==> config.mk <==
export PLATFORM = ihp-sg13g2
export DESIGN_NAME = vertex_transform_unit
export DESIGN_NICKNAME = d
export VERILOG_FILES = /design/src/rtl/vtu_pkg.sv /design/src/rtl/vtu_divider.sv /design/src/rtl/vertex_transform_unit.sv
export SDC_FILE = /design/constraint.sdc
export NUM_CORES = 2
export LEC_CHECK = 0
export BUFFER_PORTS_ARGS = -buffer_cell sg13g2_buf_1
export CORE_MARGIN = 35
export CORE_UTILIZATION = 39
export CTS_BUF_LIST = sg13g2_buf_16
export DETAILED_ROUTE_END_ITERATION = 16
export GPL_ROUTABILITY_DRIVEN = 0
export GPL_TIMING_DRIVEN = 0
export HOLD_SLACK_MARGIN = 0.1
export PLACE_DENSITY_LB_ADDON = 0.2
export SLEW_MARGIN = 20
export SYNTH_ARGS = -nofsm -noshare
export SYNTH_HDL_FRONTEND = slang
export SYNTH_SLANG_ARGS = --single-unit
==> constraint.sdc <==
create_clock -name Clk -period 5.9 [get_ports Clk]
set_input_delay 0.885 -clock Clk [delete_from_list [all_inputs] [get_ports Clk]]
set_output_delay 0.885 -clock Clk [all_outputs]
set_load 0.05 [all_outputs]
==> src/rtl/vtu_pkg.sv <==
// Shared types and helpers for the vertex transform unit: fixed-point type,
// FSM state encoding, the fixed-point 1.0 constant and a signed saturator.
package vtu_pkg;

   localparam int VTU_DATA_W = 16;
   localparam int VTU_FRAC   = 8;

   typedef logic signed [VTU_DATA_W-1:0] fx_t;

   localparam fx_t FX_ONE = fx_t'(32'sd1 <<< VTU_FRAC);

   typedef enum logic [2:0] {
      ST_IDLE  = 3'd0,
      ST_MUL   = 3'd1,
      ST_DIV_X = 3'd2,
      ST_DIV_Y = 3'd3,
      ST_DONE  = 3'd4
   } vtu_state_e;

   // Clamp a signed value into the range of a signed w-bit number.
   function automatic logic signed [63:0] sat(input logic signed [63:0] v, input int unsigned w);
      logic signed [63:0] hi;
      logic signed [63:0] lo;
      hi = (64'sd1 <<< (w - 32'd1)) - 64'sd1;
      lo = -(64'sd1 <<< (w - 32'd1));
      if (v > hi) begin
         sat = hi;
      end else if (v < lo) begin
         sat = lo;
      end else begin
         sat = v;
      end
   endfunction

endpackage

==> src/rtl/vtu_divider.sv <==
// Unsigned restoring divider, one quotient bit per cycle. The first bit is
// produced in the start cycle, so a DIVD_W-bit quotient takes exactly DIVD_W
// cycles; 'done' and 'quotient_next' are valid together in the final cycle.
module vtu_divider
   import vtu_pkg::*;
#(
   parameter int DIVD_W = 24,
   parameter int DIVS_W = 16
) (
   input  logic              clk,
   input  logic              rst_n,
   input  logic              start,
   input  logic [DIVD_W-1:0] dividend,
   input  logic [DIVS_W-1:0] divisor,
   output logic              busy,
   output logic              done,
   output logic [DIVD_W-1:0] quotient_next
);

   localparam int CW = $clog2(DIVD_W + 1);

   logic              busy_q, busy_d;
   logic [CW-1:0]     cnt_q, cnt_d;
   logic [DIVS_W-1:0] rem_q, rem_d;
   logic [DIVS_W-1:0] dsr_q, dsr_d;
   logic [DIVD_W-1:0] dvd_q, dvd_d;
   logic [DIVD_W-1:0] quo_q, quo_d;

   logic              active_s;
   logic [CW-1:0]     cnt_in_s;
   logic [DIVS_W-1:0] rem_in_s, dsr_in_s, rem_nx_s;
   logic [DIVD_W-1:0] dvd_in_s, quo_in_s, quo_nx_s;
   logic [DIVS_W:0]   trial_s;
   logic              bit_s;
   logic              done_s;

   // One restoring step: start loads fresh operands, otherwise continue from state.
   always_comb begin
      active_s = start | busy_q;
      if (start) begin
         cnt_in_s = {CW{1'b0}};
         rem_in_s = {DIVS_W{1'b0}};
         dvd_in_s = dividend;
         quo_in_s = {DIVD_W{1'b0}};
         dsr_in_s = divisor;
      end else begin
         cnt_in_s = cnt_q;
         rem_in_s = rem_q;
         dvd_in_s = dvd_q;
         quo_in_s = quo_q;
         dsr_in_s = dsr_q;
      end
      trial_s = {rem_in_s, dvd_in_s[DIVD_W-1]};
      if (trial_s >= {1'b0, dsr_in_s}) begin
         bit_s    = 1'b1;
         rem_nx_s = DIVS_W'(trial_s - {1'b0, dsr_in_s});
      end else begin
         bit_s    = 1'b0;
         rem_nx_s = trial_s[DIVS_W-1:0];
      end
      quo_nx_s = {quo_in_s[DIVD_W-2:0], bit_s};
      done_s   = active_s && (cnt_in_s == CW'(DIVD_W - 1));

      if (active_s) begin
         busy_d = ~done_s;
         cnt_d  = cnt_in_s + CW'(1);
         rem_d  = rem_nx_s;
         dvd_d  = {dvd_in_s[DIVD_W-2:0], 1'b0};
         quo_d  = quo_nx_s;
         dsr_d  = dsr_in_s;
      end else begin
         busy_d = 1'b0;
         cnt_d  = cnt_q;
         rem_d  = rem_q;
         dvd_d  = dvd_q;
         quo_d  = quo_q;
         dsr_d  = dsr_q;
      end
   end

   // Divider state registers.
   always_ff @(posedge clk or negedge rst_n) begin
      if (!rst_n) begin
         busy_q <= 1'b0;
         cnt_q  <= {CW{1'b0}};
         rem_q  <= {DIVS_W{1'b0}};
         dsr_q  <= {DIVS_W{1'b0}};
         dvd_q  <= {DIVD_W{1'b0}};
         quo_q  <= {DIVD_W{1'b0}};
      end else begin
         busy_q <= busy_d;
         cnt_q  <= cnt_d;
         rem_q  <= rem_d;
         dsr_q  <= dsr_d;
         dvd_q  <= dvd_d;
         quo_q  <= quo_d;
      end
   end

   assign busy          = busy_q;
   assign done          = done_s;
   assign quotient_next = quo_nx_s;

endmodule

==> src/rtl/vertex_transform_unit.sv <==
// Multi-cycle world-to-screen transform of a NUM_VERT vertex batch: one view
// matrix row per cycle (4 multipliers), then perspective divide of x and y
// by w on a shared restoring divider. Results are staged and published
// together one cycle after DONE entry. Optional viewport offset/flip is
// enabled by defining VTU_VIEWPORT_EN.
module vertex_transform_unit
   import vtu_pkg::*;
#(
   parameter int DATA_W   = VTU_DATA_W,
   parameter int FRAC     = VTU_FRAC,
   parameter int NUM_VERT = 4,
   parameter int SCREEN_W = 10
`ifdef VTU_VIEWPORT_EN
   , parameter int VP_X_OFF = 32'sd320
   , parameter int VP_Y_OFF = 32'sd240
`endif
) (
   input  logic                                         Clk,
   input  logic                                         Reset_n,
   input  logic                                         in_valid,
   output logic                                         in_ready,
   input  logic [NUM_VERT-1:0][2:0][DATA_W-1:0]         vertices,
   input  logic [15:0][DATA_W-1:0]                      vm,
   output logic                                         out_valid,
   input  logic                                         out_ready,
   output logic [NUM_VERT-1:0][1:0][SCREEN_W-1:0]       ss_vertices,
   output logic [NUM_VERT-1:0]                          clipped
);

   localparam int QW = DATA_W + FRAC;
   localparam int SW = 2 * DATA_W + 2;
   localparam int VW = (NUM_VERT > 1) ? $clog2(NUM_VERT) : 1;

   vtu_state_e                               state_q, state_d;
   logic [VW-1:0]                            vidx_q, vidx_d;
   logic [1:0]                               row_q, row_d;
   logic [NUM_VERT-1:0][2:0][DATA_W-1:0]     vert_q, vert_d;
   logic [15:0][DATA_W-1:0]                  vm_q, vm_d;
   logic signed [DATA_W-1:0]                 cs_x_q, cs_x_d, cs_y_q, cs_y_d, cs_w_q, cs_w_d;
   logic [NUM_VERT-1:0][1:0][SCREEN_W-1:0]   stg_ss_q, stg_ss_d, ss_q, ss_d;
   logic [NUM_VERT-1:0]                      stg_clip_q, stg_clip_d, clip_q, clip_d;
   logic                                     out_valid_q, out_valid_d, in_ready_q, in_ready_d;

   logic signed [DATA_W-1:0]   ws_s [4];
   logic signed [2*DATA_W-1:0] prod_s [4];
   logic signed [SW-1:0]       sum_s;
   logic signed [DATA_W-1:0]   row_val_s;

   logic signed [DATA_W-1:0]   div_a_s;
   logic                       a_neg_s;
   logic [DATA_W-1:0]          a_mag_s;
   logic                       div_start_s, div_busy_s, div_done_s;
   logic [QW-1:0]              div_q_next_s;
   logic signed [63:0]         q_mag_s, q_sgn_s, scr_pre_s;
   logic [SCREEN_W-1:0]        scr_s;
   logic                       clip_now_s;

   vtu_divider #(.DIVD_W(QW), .DIVS_W(DATA_W)) u_div (
      .clk           (Clk),
      .rst_n         (Reset_n),
      .start         (div_start_s),
      .dividend      ({a_mag_s, {FRAC{1'b0}}}),
      .divisor       ($unsigned(cs_w_q)),
      .busy          (div_busy_s),
      .done          (div_done_s),
      .quotient_next (div_q_next_s)
   );

   // Current matrix row times homogeneous vertex, rescaled and saturated.
   always_comb begin
      ws_s[0] = vert_q[vidx_q][0];
      ws_s[1] = vert_q[vidx_q][1];
      ws_s[2] = vert_q[vidx_q][2];
      ws_s[3] = DATA_W'(64'sd1 <<< FRAC);
      sum_s   = {SW{1'b0}};
      for (int c = 0; c < 4; c++) begin
         prod_s[c] = $signed(vm_q[{row_q, 2'(c)}]) * ws_s[c];
         sum_s     = sum_s + SW'(prod_s[c]);
      end
      row_val_s = DATA_W'(sat(64'(sum_s >>> FRAC), DATA_W));
   end

   // Divider operands and signed, optionally offset, screen coordinate.
   always_comb begin
      if (state_q == ST_DIV_Y) begin
         div_a_s = cs_y_q;
      end else begin
         div_a_s = cs_x_q;
      end
      a_neg_s = div_a_s[DATA_W-1];
      if (a_neg_s) begin
         a_mag_s = DATA_W'(~div_a_s) + DATA_W'(1'b1);
      end else begin
         a_mag_s = div_a_s;
      end
      div_start_s = ((state_q == ST_DIV_X) || (state_q == ST_DIV_Y)) && !div_busy_s;
      clip_now_s  = cs_w_q[DATA_W-1] || (cs_w_q == {DATA_W{1'b0}});
      q_mag_s     = 64'(div_q_next_s);
      if (a_neg_s) begin
         q_sgn_s = -q_mag_s;
      end else begin
         q_sgn_s = q_mag_s;
      end
`ifdef VTU_VIEWPORT_EN
      if (state_q == ST_DIV_Y) begin
         scr_pre_s = 64'(VP_Y_OFF) - q_sgn_s;
      end else begin
         scr_pre_s = q_sgn_s + 64'(VP_X_OFF);
      end
`else
      scr_pre_s = q_sgn_s;
`endif
      if (clip_now_s) begin
         scr_s = {SCREEN_W{1'b0}};
      end else begin
         scr_s = SCREEN_W'(sat(scr_pre_s, SCREEN_W));
      end
   end

   // Sequencing: accept, per-vertex MUL/DIV_X/DIV_Y, then publish and handshake.
   always_comb begin
      state_d     = state_q;
      vidx_d      = vidx_q;
      row_d       = row_q;
      vert_d      = vert_q;
      vm_d        = vm_q;
      cs_x_d      = cs_x_q;
      cs_y_d      = cs_y_q;
      cs_w_d      = cs_w_q;
      stg_ss_d    = stg_ss_q;
      stg_clip_d  = stg_clip_q;
      ss_d        = ss_q;
      clip_d      = clip_q;
      out_valid_d = out_valid_q;
      case (state_q)
         ST_IDLE: begin
            if (in_valid && in_ready_q) begin
               vert_d  = vertices;
               vm_d    = vm;
               vidx_d  = {VW{1'b0}};
               row_d   = 2'd0;
               state_d = ST_MUL;
            end else begin
               state_d = ST_IDLE;
            end
         end
         ST_MUL: begin
            case (row_q)
               2'd0:    cs_x_d = row_val_s;
               2'd1:    cs_y_d = row_val_s;
               2'd3:    cs_w_d = row_val_s;
               default: cs_x_d = cs_x_q;  // z row is not needed downstream
            endcase
            row_d = row_q + 2'd1;
            if (row_q == 2'd3) begin
               state_d = ST_DIV_X;
            end else begin
               state_d = ST_MUL;
            end
         end
         ST_DIV_X: begin
            if (div_done_s) begin
               stg_ss_d[vidx_q][0] = scr_s;
               state_d             = ST_DIV_Y;
            end else begin
               state_d = ST_DIV_X;
            end
         end
         ST_DIV_Y: begin
            if (div_done_s) begin
               stg_ss_d[vidx_q][1] = scr_s;
               stg_clip_d[vidx_q]  = clip_now_s;
               if (vidx_q == VW'(NUM_VERT - 1)) begin
                  state_d = ST_DONE;
               end else begin
                  vidx_d  = vidx_q + VW'(1);
                  row_d   = 2'd0;
                  state_d = ST_MUL;
               end
            end else begin
               state_d = ST_DIV_Y;
            end
         end
         ST_DONE: begin
            if (!out_valid_q) begin
               ss_d        = stg_ss_q;
               clip_d      = stg_clip_q;
               out_valid_d = 1'b1;
            end else if (out_ready) begin
               out_valid_d = 1'b0;
               state_d     = ST_IDLE;
            end else begin
               state_d = ST_DONE;
            end
         end
         default: begin
            state_d     = ST_IDLE;
            out_valid_d = 1'b0;
         end
      endcase
      in_ready_d = (state_d == ST_IDLE);
   end

   // All control and datapath registers of the unit.
   always_ff @(posedge Clk or negedge Reset_n) begin
      if (!Reset_n) begin
         state_q     <= ST_IDLE;
         vidx_q      <= {VW{1'b0}};
         row_q       <= 2'd0;
         vert_q      <= {(NUM_VERT*3*DATA_W){1'b0}};
         vm_q        <= {(16*DATA_W){1'b0}};
         cs_x_q      <= {DATA_W{1'b0}};
         cs_y_q      <= {DATA_W{1'b0}};
         cs_w_q      <= {DATA_W{1'b0}};
         stg_ss_q    <= {(NUM_VERT*2*SCREEN_W){1'b0}};
         stg_clip_q  <= {NUM_VERT{1'b0}};
         ss_q        <= {(NUM_VERT*2*SCREEN_W){1'b0}};
         clip_q      <= {NUM_VERT{1'b0}};
         out_valid_q <= 1'b0;
         in_ready_q  <= 1'b1;
      end else begin
         state_q     <= state_d;
         vidx_q      <= vidx_d;
         row_q       <= row_d;
         vert_q      <= vert_d;
         vm_q        <= vm_d;
         cs_x_q      <= cs_x_d;
         cs_y_q      <= cs_y_d;
         cs_w_q      <= cs_w_d;
         stg_ss_q    <= stg_ss_d;
         stg_clip_q  <= stg_clip_d;
         ss_q        <= ss_d;
         clip_q      <= clip_d;
         out_valid_q <= out_valid_d;
         in_ready_q  <= in_ready_d;
      end
   end

   assign in_ready    = in_ready_q;
   assign out_valid   = out_valid_q;
   assign ss_vertices = ss_q;
   assign clipped     = clip_q;

endmodule

==> ihp-sg13g2_excerpts/config.mk <==
# From ihp-sg13g2/config.mk (excerpt)
# The design's config.mk overrides what is set with ?=.
export DONT_USE_CELLS += \
sg13g2_lgcp_1 \
sg13g2_sighold \
sg13g2_slgcp_1 \
sg13g2_dfrbp_2
export CORE_MARGIN ?= 17.5
export PLACE_DENSITY ?= 0.65
export MIN_ROUTING_LAYER    ?= Metal2
export MAX_ROUTING_LAYER    ?= Metal5
==> ihp-sg13g2_excerpts/tech.lef <==
# From ihp-sg13g2/lef/sg13g2_tech.lef (excerpt)
LAYER Metal2
  TYPE ROUTING ;
  DIRECTION VERTICAL ;
  PITCH 0.48 ;
  WIDTH 0.20 ;
END Metal2
LAYER Metal3
  TYPE ROUTING ;
  DIRECTION HORIZONTAL ;
  PITCH 0.42 ;
  WIDTH 0.20 ;
END Metal3
LAYER Metal4
  TYPE ROUTING ;
  DIRECTION VERTICAL ;
  PITCH 0.48 ;
  WIDTH 0.20 ;
END Metal4
LAYER Metal5
  TYPE ROUTING ;
  DIRECTION HORIZONTAL ;
  PITCH 0.42 ;
  WIDTH 0.20 ;
END Metal5
# From ihp-sg13g2/lef/sg13g2_stdcell.lef (excerpt)
SITE CoreSite
  CLASS CORE ;
  SIZE 0.48 BY 3.78 ;
END CoreSite
==> ihp-sg13g2_excerpts/setRC.tcl <==
# From ihp-sg13g2/setRC.tcl (excerpt)
# kohm/um and pF/um, for estimates until the routed wires are extracted.
set_layer_rc -layer Metal2 -resistance 2.53519E-03 -capacitance 1.69121E-04
set_layer_rc -layer Metal3 -resistance 1.54329E-03 -capacitance 1.82832E-04
set_layer_rc -layer Metal4 -resistance 6.31424E-04 -capacitance 1.66454E-04
set_layer_rc -layer Metal5 -resistance 6.84051E-04 -capacitance 8.57431E-05
set_wire_rc -signal -resistance 2.07259E-03 -capacitance 1.73072E-04
set_wire_rc -clock -resistance 2.48603E-03 -capacitance 1.44812E-04
==> ihp-sg13g2_excerpts/cells.lib <==
/* An excerpt, not the whole library; the values are those that the flow read. It holds, for a
   selection of cell families, the type with the most instances after synthesis. It also covers part
   of the worst setup path after layout. Delay tables are given for some arcs of that path.
   Everything else is left out. */
/* ihp-sg13g2/lib/sg13g2_stdcell_typ_1p20V_25C.lib */
library (sg13g2_stdcell_typ_1p20V_25C) {
  delay_model : table_lookup;
  capacitive_load_unit (1,pf);
  leakage_power_unit : "1pW";
  time_unit : "1ns";
  voltage_unit : "1V";
  nom_temperature : 25;
  nom_voltage : 1.2;
  operating_conditions (sg13g2_stdcell_typ_1p20V_25C) {
    process : 1;
    temperature : 25;
    voltage : 1.2;
  }
  lu_table_template (TIMING_DELAY_7x7ds1) {
    variable_1 : input_net_transition;
    variable_2 : total_output_net_capacitance;
  }
  cell (sg13g2_and2_1) {
    area : 9.072;
    pin (X) {
      direction : "output";
      function : "(A*B)";
      max_capacitance : 0.3;
      timing () {
        related_pin : "B";
        timing_sense : positive_unate;
        timing_type : combinational;
        cell_fall (TIMING_DELAY_7x7ds1) {
          index_1 ("0.0186, 0.0966, 0.174, 0.3294, 0.6408, 1.263, 2.5074");
          index_2 ("0.001, 0.0234, 0.039, 0.0648, 0.108, 0.18, 0.3");
          values ( \
            "0.0614448, 0.117965, 0.153018, 0.210706, 0.306659, 0.466508, 0.732921", \
            "0.0973659, 0.155017, 0.190214, 0.247848, 0.344, 0.503835, 0.770086", \
            "0.120862, 0.179861, 0.215178, 0.272913, 0.36892, 0.528953, 0.795142", \
            "0.154212, 0.216689, 0.252002, 0.309939, 0.406068, 0.566132, 0.832455", \
            "0.199945, 0.269128, 0.304506, 0.362277, 0.458214, 0.618285, 0.88465", \
            "0.256306, 0.336777, 0.373573, 0.431159, 0.526749, 0.68673, 0.952606", \
            "0.325908, 0.424188, 0.463893, 0.524454, 0.62005, 0.77953, 1.04597" \
          );
        }
      }
    }
    pin (A) {
      direction : "input";
      capacitance : 0.00254256;
    }
    pin (B) {
      direction : "input";
      capacitance : 0.00253612;
    }
  }
  cell (sg13g2_buf_1) {
    area : 7.2576;
    cell_leakage_power : 110.317;
    pin (X) {
      direction : "output";
      function : "A";
      max_capacitance : 0.3;
      timing () {
        related_pin : "A";
        timing_sense : positive_unate;
        timing_type : combinational;
        cell_rise (TIMING_DELAY_7x7ds1) {
          index_1 ("0.0186, 0.0966, 0.174, 0.3294, 0.6408, 1.263, 2.5074");
          index_2 ("0.001, 0.0234, 0.039, 0.0648, 0.108, 0.18, 0.3");
          values ( \
            "0.0497009, 0.115315, 0.158891, 0.230819, 0.350969, 0.551218, 0.884669", \
            "0.0829743, 0.149228, 0.192875, 0.26469, 0.385024, 0.585176, 0.91895", \
            "0.103788, 0.170779, 0.214343, 0.286279, 0.406452, 0.606907, 0.940268", \
            "0.132908, 0.202704, 0.246186, 0.317797, 0.437829, 0.63809, 0.971759", \
            "0.172056, 0.249008, 0.292117, 0.363637, 0.483223, 0.683356, 1.01661", \
            "0.224761, 0.315172, 0.358203, 0.429152, 0.5489, 0.747993, 1.08054", \
            "0.295565, 0.406667, 0.45348, 0.525325, 0.64542, 0.845755, 1.1786" \
          );
        }
      }
    }
    pin (A) {
      direction : "input";
      capacitance : 0.00226339;
    }
  }
  cell (sg13g2_nand2_1) {
    area : 7.2576;
    cell_leakage_power : 81.2456;
    pin (Y) {
      direction : "output";
      function : "!(A*B)";
      max_capacitance : 0.3;
    }
    pin (A) {
      direction : "input";
      capacitance : 0.00288593;
    }
    pin (B) {
      direction : "input";
      capacitance : 0.00297812;
    }
  }
  cell (sg13g2_o21ai_1) {
    area : 9.072;
    cell_leakage_power : 126.64;
    pin (Y) {
      direction : "output";
      function : "!((A1+A2)*B1)";
      max_capacitance : 0.3;
    }
    pin (A1) {
      direction : "input";
      capacitance : 0.00337155;
    }
    pin (A2) {
      direction : "input";
      capacitance : 0.0033406;
    }
    pin (B1) {
      direction : "input";
      capacitance : 0.00320963;
    }
  }
  cell (sg13g2_xnor2_1) {
    area : 14.5152;
    cell_leakage_power : 194.767;
    pin (Y) {
      direction : "output";
      function : "!(A^B)";
      max_capacitance : 0.3;
    }
    pin (A) {
      direction : "input";
      capacitance : 0.00562179;
    }
    pin (B) {
      direction : "input";
      capacitance : 0.00508831;
    }
  }
}
# ---- Cells and area after synthesis, for the excerpt's cell types
# cell_type count area_um2
set synth_cells_by_type {}
lappend synth_cells_by_type {nand2_1 1457 10574.3}
lappend synth_cells_by_type {xnor2_1 1349 19581.0}
lappend synth_cells_by_type {o21ai_1 891 8083.2}
lappend synth_cells_by_type {buf_1 825 5987.5}
lappend synth_cells_by_type {and2_1 173 1569.5}
lappend synth_cells_by_type {{other types (34)} 6346 105138.6}
lappend synth_cells_by_type {{all cells} 11041 150934.0}

# ---- Slew, load and delay along the final worst setup path
# Loads are pin plus wire capacitance. Wire resistance can move a delay away from a plain table lookup.
dict set report layout_launch {
  path_type {reg-to-reg}
  launch_clock_arrival_ns 0.3748
}
# cell_type pins edge_in_out input_wire_delay_ns in_slew_ns fanout load_cap_pF cell_delay_ns
set layout_path_arcs {}
lappend layout_path_arcs {dfrbpq_2 {CLK -> Q} {rise -> rise} 0.0000 0.0245 1 0.0724 0.2744}
lappend layout_path_arcs {buf_16 {A -> X} {rise -> rise} 0.0069 0.1538 3 0.0528 0.1216}
lappend layout_path_arcs {buf_8 {A -> X} {rise -> rise} 0.0033 0.0328 3 0.0418 0.0782}
lappend layout_path_arcs {buf_4 {A -> X} {rise -> rise} 0.0018 0.0336 8 0.0764 0.1390}
lappend layout_path_arcs {buf_8 {A -> X} {rise -> rise} 0.0032 0.0911 3 0.0857 0.1221}
lappend layout_path_arcs {buf_8 {A -> X} {rise -> rise} 0.0007 0.0564 8 0.1342 0.1206}
lappend layout_path_arcs {mux4_1 {S1 -> X} {rise -> rise} 0.0014 0.0801 1 0.0181 0.1573}
lappend layout_path_arcs {buf_8 {A -> X} {rise -> rise} 0.0004 0.0927 8 0.0756 0.1198}
lappend layout_path_arcs {buf_8 {A -> X} {rise -> rise} 0.0024 0.0517 3 0.0376 0.0860}
lappend layout_path_arcs {buf_4 {A -> X} {rise -> rise} 0.0003 0.0323 8 0.0778 0.1397}
lappend layout_path_arcs {buf_8 {A -> X} {rise -> rise} 0.0003 0.0922 3 0.0420 0.1073}
lappend layout_path_arcs {buf_4 {A -> X} {rise -> rise} 0.0002 0.0359 8 0.0769 0.1401}
lappend layout_path_arcs {{[... 56 more ...]} - - - - - - -}
lappend layout_path_arcs {buf_1 {A -> X} {rise -> rise} 0.0001 0.0428 1 0.0034 0.0669}
lappend layout_path_arcs {buf_1 {A -> X} {rise -> rise} 0.0000 0.0245 1 0.0064 0.0682}
lappend layout_path_arcs {buf_1 {A -> X} {rise -> rise} 0.0001 0.0353 1 0.0043 0.0664}
lappend layout_path_arcs {buf_1 {A -> X} {rise -> rise} 0.0000 0.0275 1 0.0053 0.0661}
lappend layout_path_arcs {nor2b_1 {A -> Y} {rise -> fall} 0.0001 0.0311 1 0.0045 0.0339}
lappend layout_path_arcs {a21oi_1 {A2 -> Y} {fall -> rise} 0.0000 0.0306 1 0.0062 0.0899}
lappend layout_path_arcs {a21oi_1 {B1 -> Y} {rise -> fall} 0.0001 0.0972 1 0.0044 0.0556}
lappend layout_path_arcs {nand2b_1 {A_N -> Y} {fall -> fall} 0.0000 0.0584 1 0.0063 0.1018}
lappend layout_path_arcs {xor2_1 {B -> X} {fall -> fall} 0.0000 0.0528 1 0.0094 0.1176}
lappend layout_path_arcs {buf_8 {A -> X} {fall -> fall} 0.0001 0.0850 3 0.0532 0.1123}
lappend layout_path_arcs {and2_1 {B -> X} {fall -> fall} 0.0028 0.0365 1 0.0090 0.0898}
lappend layout_path_arcs {a221oi_1 {B2 -> Y} {fall -> rise} 0.0002 0.0377 1 0.0025 0.1276}
dict set report layout_capture {
  t_arrival_ns 8.0494
  required_ns 6.1490
  slack_ns -1.9004
}

==> reports/qor.csv <==
metric,value,unit
synth_comb_area_leader,simple AND/OR/NAND/NOR gates,
grt_pass1_wl,666000,um
grt_usage,12.2,%
ys_types,39,
drc_errors,0,
ys_top_cells_by_area,"dfrbpq_1 24%, xnor2_1 13%, mux2_1 7.4%, nand2_1 7.0%, o21ai_1 5.4%",
multi_input_area,98600,um2
layout.nets,13300,
fill_cells,23700,
violations,"fanout limit, setup timing",
initial_core_util,39.4,%
max_cap_violations,0,
synthMuxAreaShare,10.3,%
dieArea,479000,um2
max_stage_delay,270,ps
crit_path_start_kind,flop,
required,6150,ps
ys_ff_latch,749,
ys.flop_type,dfrbpq_1,
finalSetupViolCount,48,
ctsHtreeMaxLevel,4,
dp.cells,12200,
worstPathArrival,8050,ps
fp.dieW,692,um
cts_tree,built,
seq_area_frac_synth,24.3,%
cts.sinks,749,
crit_path_max_fanout,8,
drive_gt1_share,10.1,%
slew_headroom,71.6,%
pin_count,538,
clock.fmax,128,MHz
period_share,132,%
netlist_instances,11000,
rsz0062_at_grt,yes,
drv_fanout,1,
fin_skew,28.0,ps
period_needed,7800,ps
syn_to_final_growth,14.3,%
core_area,383000,um2
clockBufferDepth,3,
synth_area,151000,um2
stdcell_count,12800,
seqCellArea,36700,um2
synth_top_area_cell,dfrbpq_1,
status,finished with violations,
via_count,85500,
post_drt_wl_per_cell,37.2,um
place_hpwl,409000,um
maxSlewViolCount,0,
synth_top_area_share,24.3,%
cpMostUsedCell,buf_1,
synth-compound-area-share,15.7,%
path_class,reg -> reg,
grt_pass1_vias,81500,
setup_ws,-1900,ps
wl,478000,um
gr-total-overflow,0,
synth.net_count,11500,
num_rows,163,
io_buffers,537,
die_y,692,um
cts_buffers,111,
clock_latency,390,ps
worst_pin_slew,711,ps
viasPerCell,6.66,
clk_pin_slew_worst_paths,20,ps
yosys_warnings,1,
slowest_stage,dfrbpq_2,
synth-xor-area-share,17.8,%
tapCellCount,0,
grt_max_degree,17,
dr.pass1.iters,5,
cts-root-buf,buf_16,
antenna_found_initial,6,
avgSynthCellArea,13.7,um2
worstSetupEndpointType,flop,
hp-class,reg -> reg,
initialDrtViolationCount,6091,
synthSimpleGateAreaFrac,21.0,%
hold_buffers,0,
ant_nets,0,
hold_violations,0,
[cell type report]
cell class | instances | area share (%)
multi-input cells | 8678 | 57.1
flip-flops and latches | 749 | 21.3
plain buffers | 1351 | 8.92
repair buffers | 1690 | 8.90
clock buffers | 113 | 2.97
inverters | 247 | 0.782
clock inverters | 3 | 0.00946
diodes | 2 | 0.00631
[final timing paths]
check,to,from,slack [ps],cells after the start
min reg2reg,cs_y_q[15]$_DFFE_PN0P_,cs_y_q[15]$_DFFE_PN0P_,290,2
max,cs_w_q[8]$_DFFE_PN0P_,vidx_q[0]$_DFFE_PN0P_,-1900,79
min,cs_y_q[15]$_DFFE_PN0P_,cs_y_q[15]$_DFFE_PN0P_,290,2
max in group asynchronous,vert_q[104]$_DFFE_PN0P_,Reset_n,2960,9
max reg2reg,cs_w_q[8]$_DFFE_PN0P_,vidx_q[0]$_DFFE_PN0P_,-1900,79
min in group asynchronous,cs_x_q[2]$_DFFE_PN0P_,Reset_n,1310,3
[sequential cells by signal, summed over array words and instances, names as in the netlist, 3 cells and up]
register / flops
ss_vertices: 80
u_div.dvd_q: 15
state_q: 3
u_div.dsr_q: 16
cs_y_q: 16
stg_ss_q: 80
u_div.rem_q: 16
cs_x_q: 16
vm_q: 256
cs_w_q: 16
u_div.cnt_q: 5
u_div.quo_q: 23
clipped: 4
stg_clip_q: 4
vert_q: 192
[layer usage]
layer | GRT usage [%] | wire [um]
Metal5 | 0.234 | 2880
Metal4 | 1.09 | 32900
Metal3 | 20.7 | 221000
Metal2 | 27.4 | 221000
[what timing repair did]
item | 4_1_cts | 5_1_grt
setup endpoints to repair | 99 | 120
gates resized for setup | 470 | 254
pin swaps | 219 | 205
hold endpoints to repair | 0 | 0
setup buffers | 320 | 173
[kinds of logic (layout without fill, tap and decap cells)]
family | after synthesis | after routing
mux | 729 | 729
xor+xnor | 1850 | 1850
other cells | 0 | 2
buf+inv | 1614 | 3404
simple gates | 3764 | 3764
flops | 749 | 749
compound gates | 2335 | 2335
[metrics by stage]
step                hold slack, ps  setup TNS [ps]  area, um2  worst slack [ps]  utilization, %
finish                         288          -80020     173000             -1900            45.0
global route                   306          -98420     173000             -2250            45.0
CTS                            283          -76250     170000             -1670            44.4
detailed placement             281         -252190     160000             -5500            41.6
global placement               275        -9474160     155000            -13380            40.4
floorplan                      263               0     151000               176               -
[cells in the final DEF, fill, tap and decap left out, types with 38 or more instances in the layout]
cell type,n
buf_16,156
and3_1,64
mux4_1,115
nand4_1,206
nand2b_1,198
buf_8,282
or2_1,149
xnor2_1,1349
a22oi_1,252
dfrbpq_1,746
buf_4,231
nor2b_1,136
nor2_1,731
buf_2,410
or3_1,70
a21oi_1,620
inv_1,249
a21oi_2,97
nand3b_1,48
nor3_1,152
mux2_1,614
a221oi_1,137
a21o_1,329
nand2_2,38
buf_1,2073
xor2_1,501
nand2_1,1424
and4_1,39
nand3_1,226
and2_1,172
o21ai_1,891
[Yosys cell counts, types with 137 or more instances]
cell	instances
nand2_1	1457
nand4_1	206
buf_2	200
mux2_1	614
and2_1	173
nor2b_1	142
nor2_1	743
nor3_1	167
nand2b_1	200
a221oi_1	137
o21ai_1	891
xor2_1	501
buf_8	188
buf_1	825
nand3_1	226
a21o_1	336
inv_1	247
a21oi_1	697
xnor2_1	1349
or2_1	150
dfrbpq_1	749
a22oi_1	252
[worst max-delay path, delay by kind of cell, from the launching register on]
kind            cells  cell delay (ps)
buf+inv            53             4550
compound gates     14             1490
simple gates       10             1060
flops               1              270
mux                 1              160
xor+xnor            1              120
Power is not shown: default switching activity piles up to over one toggle a cycle in this logic, so the estimate is an artifact.
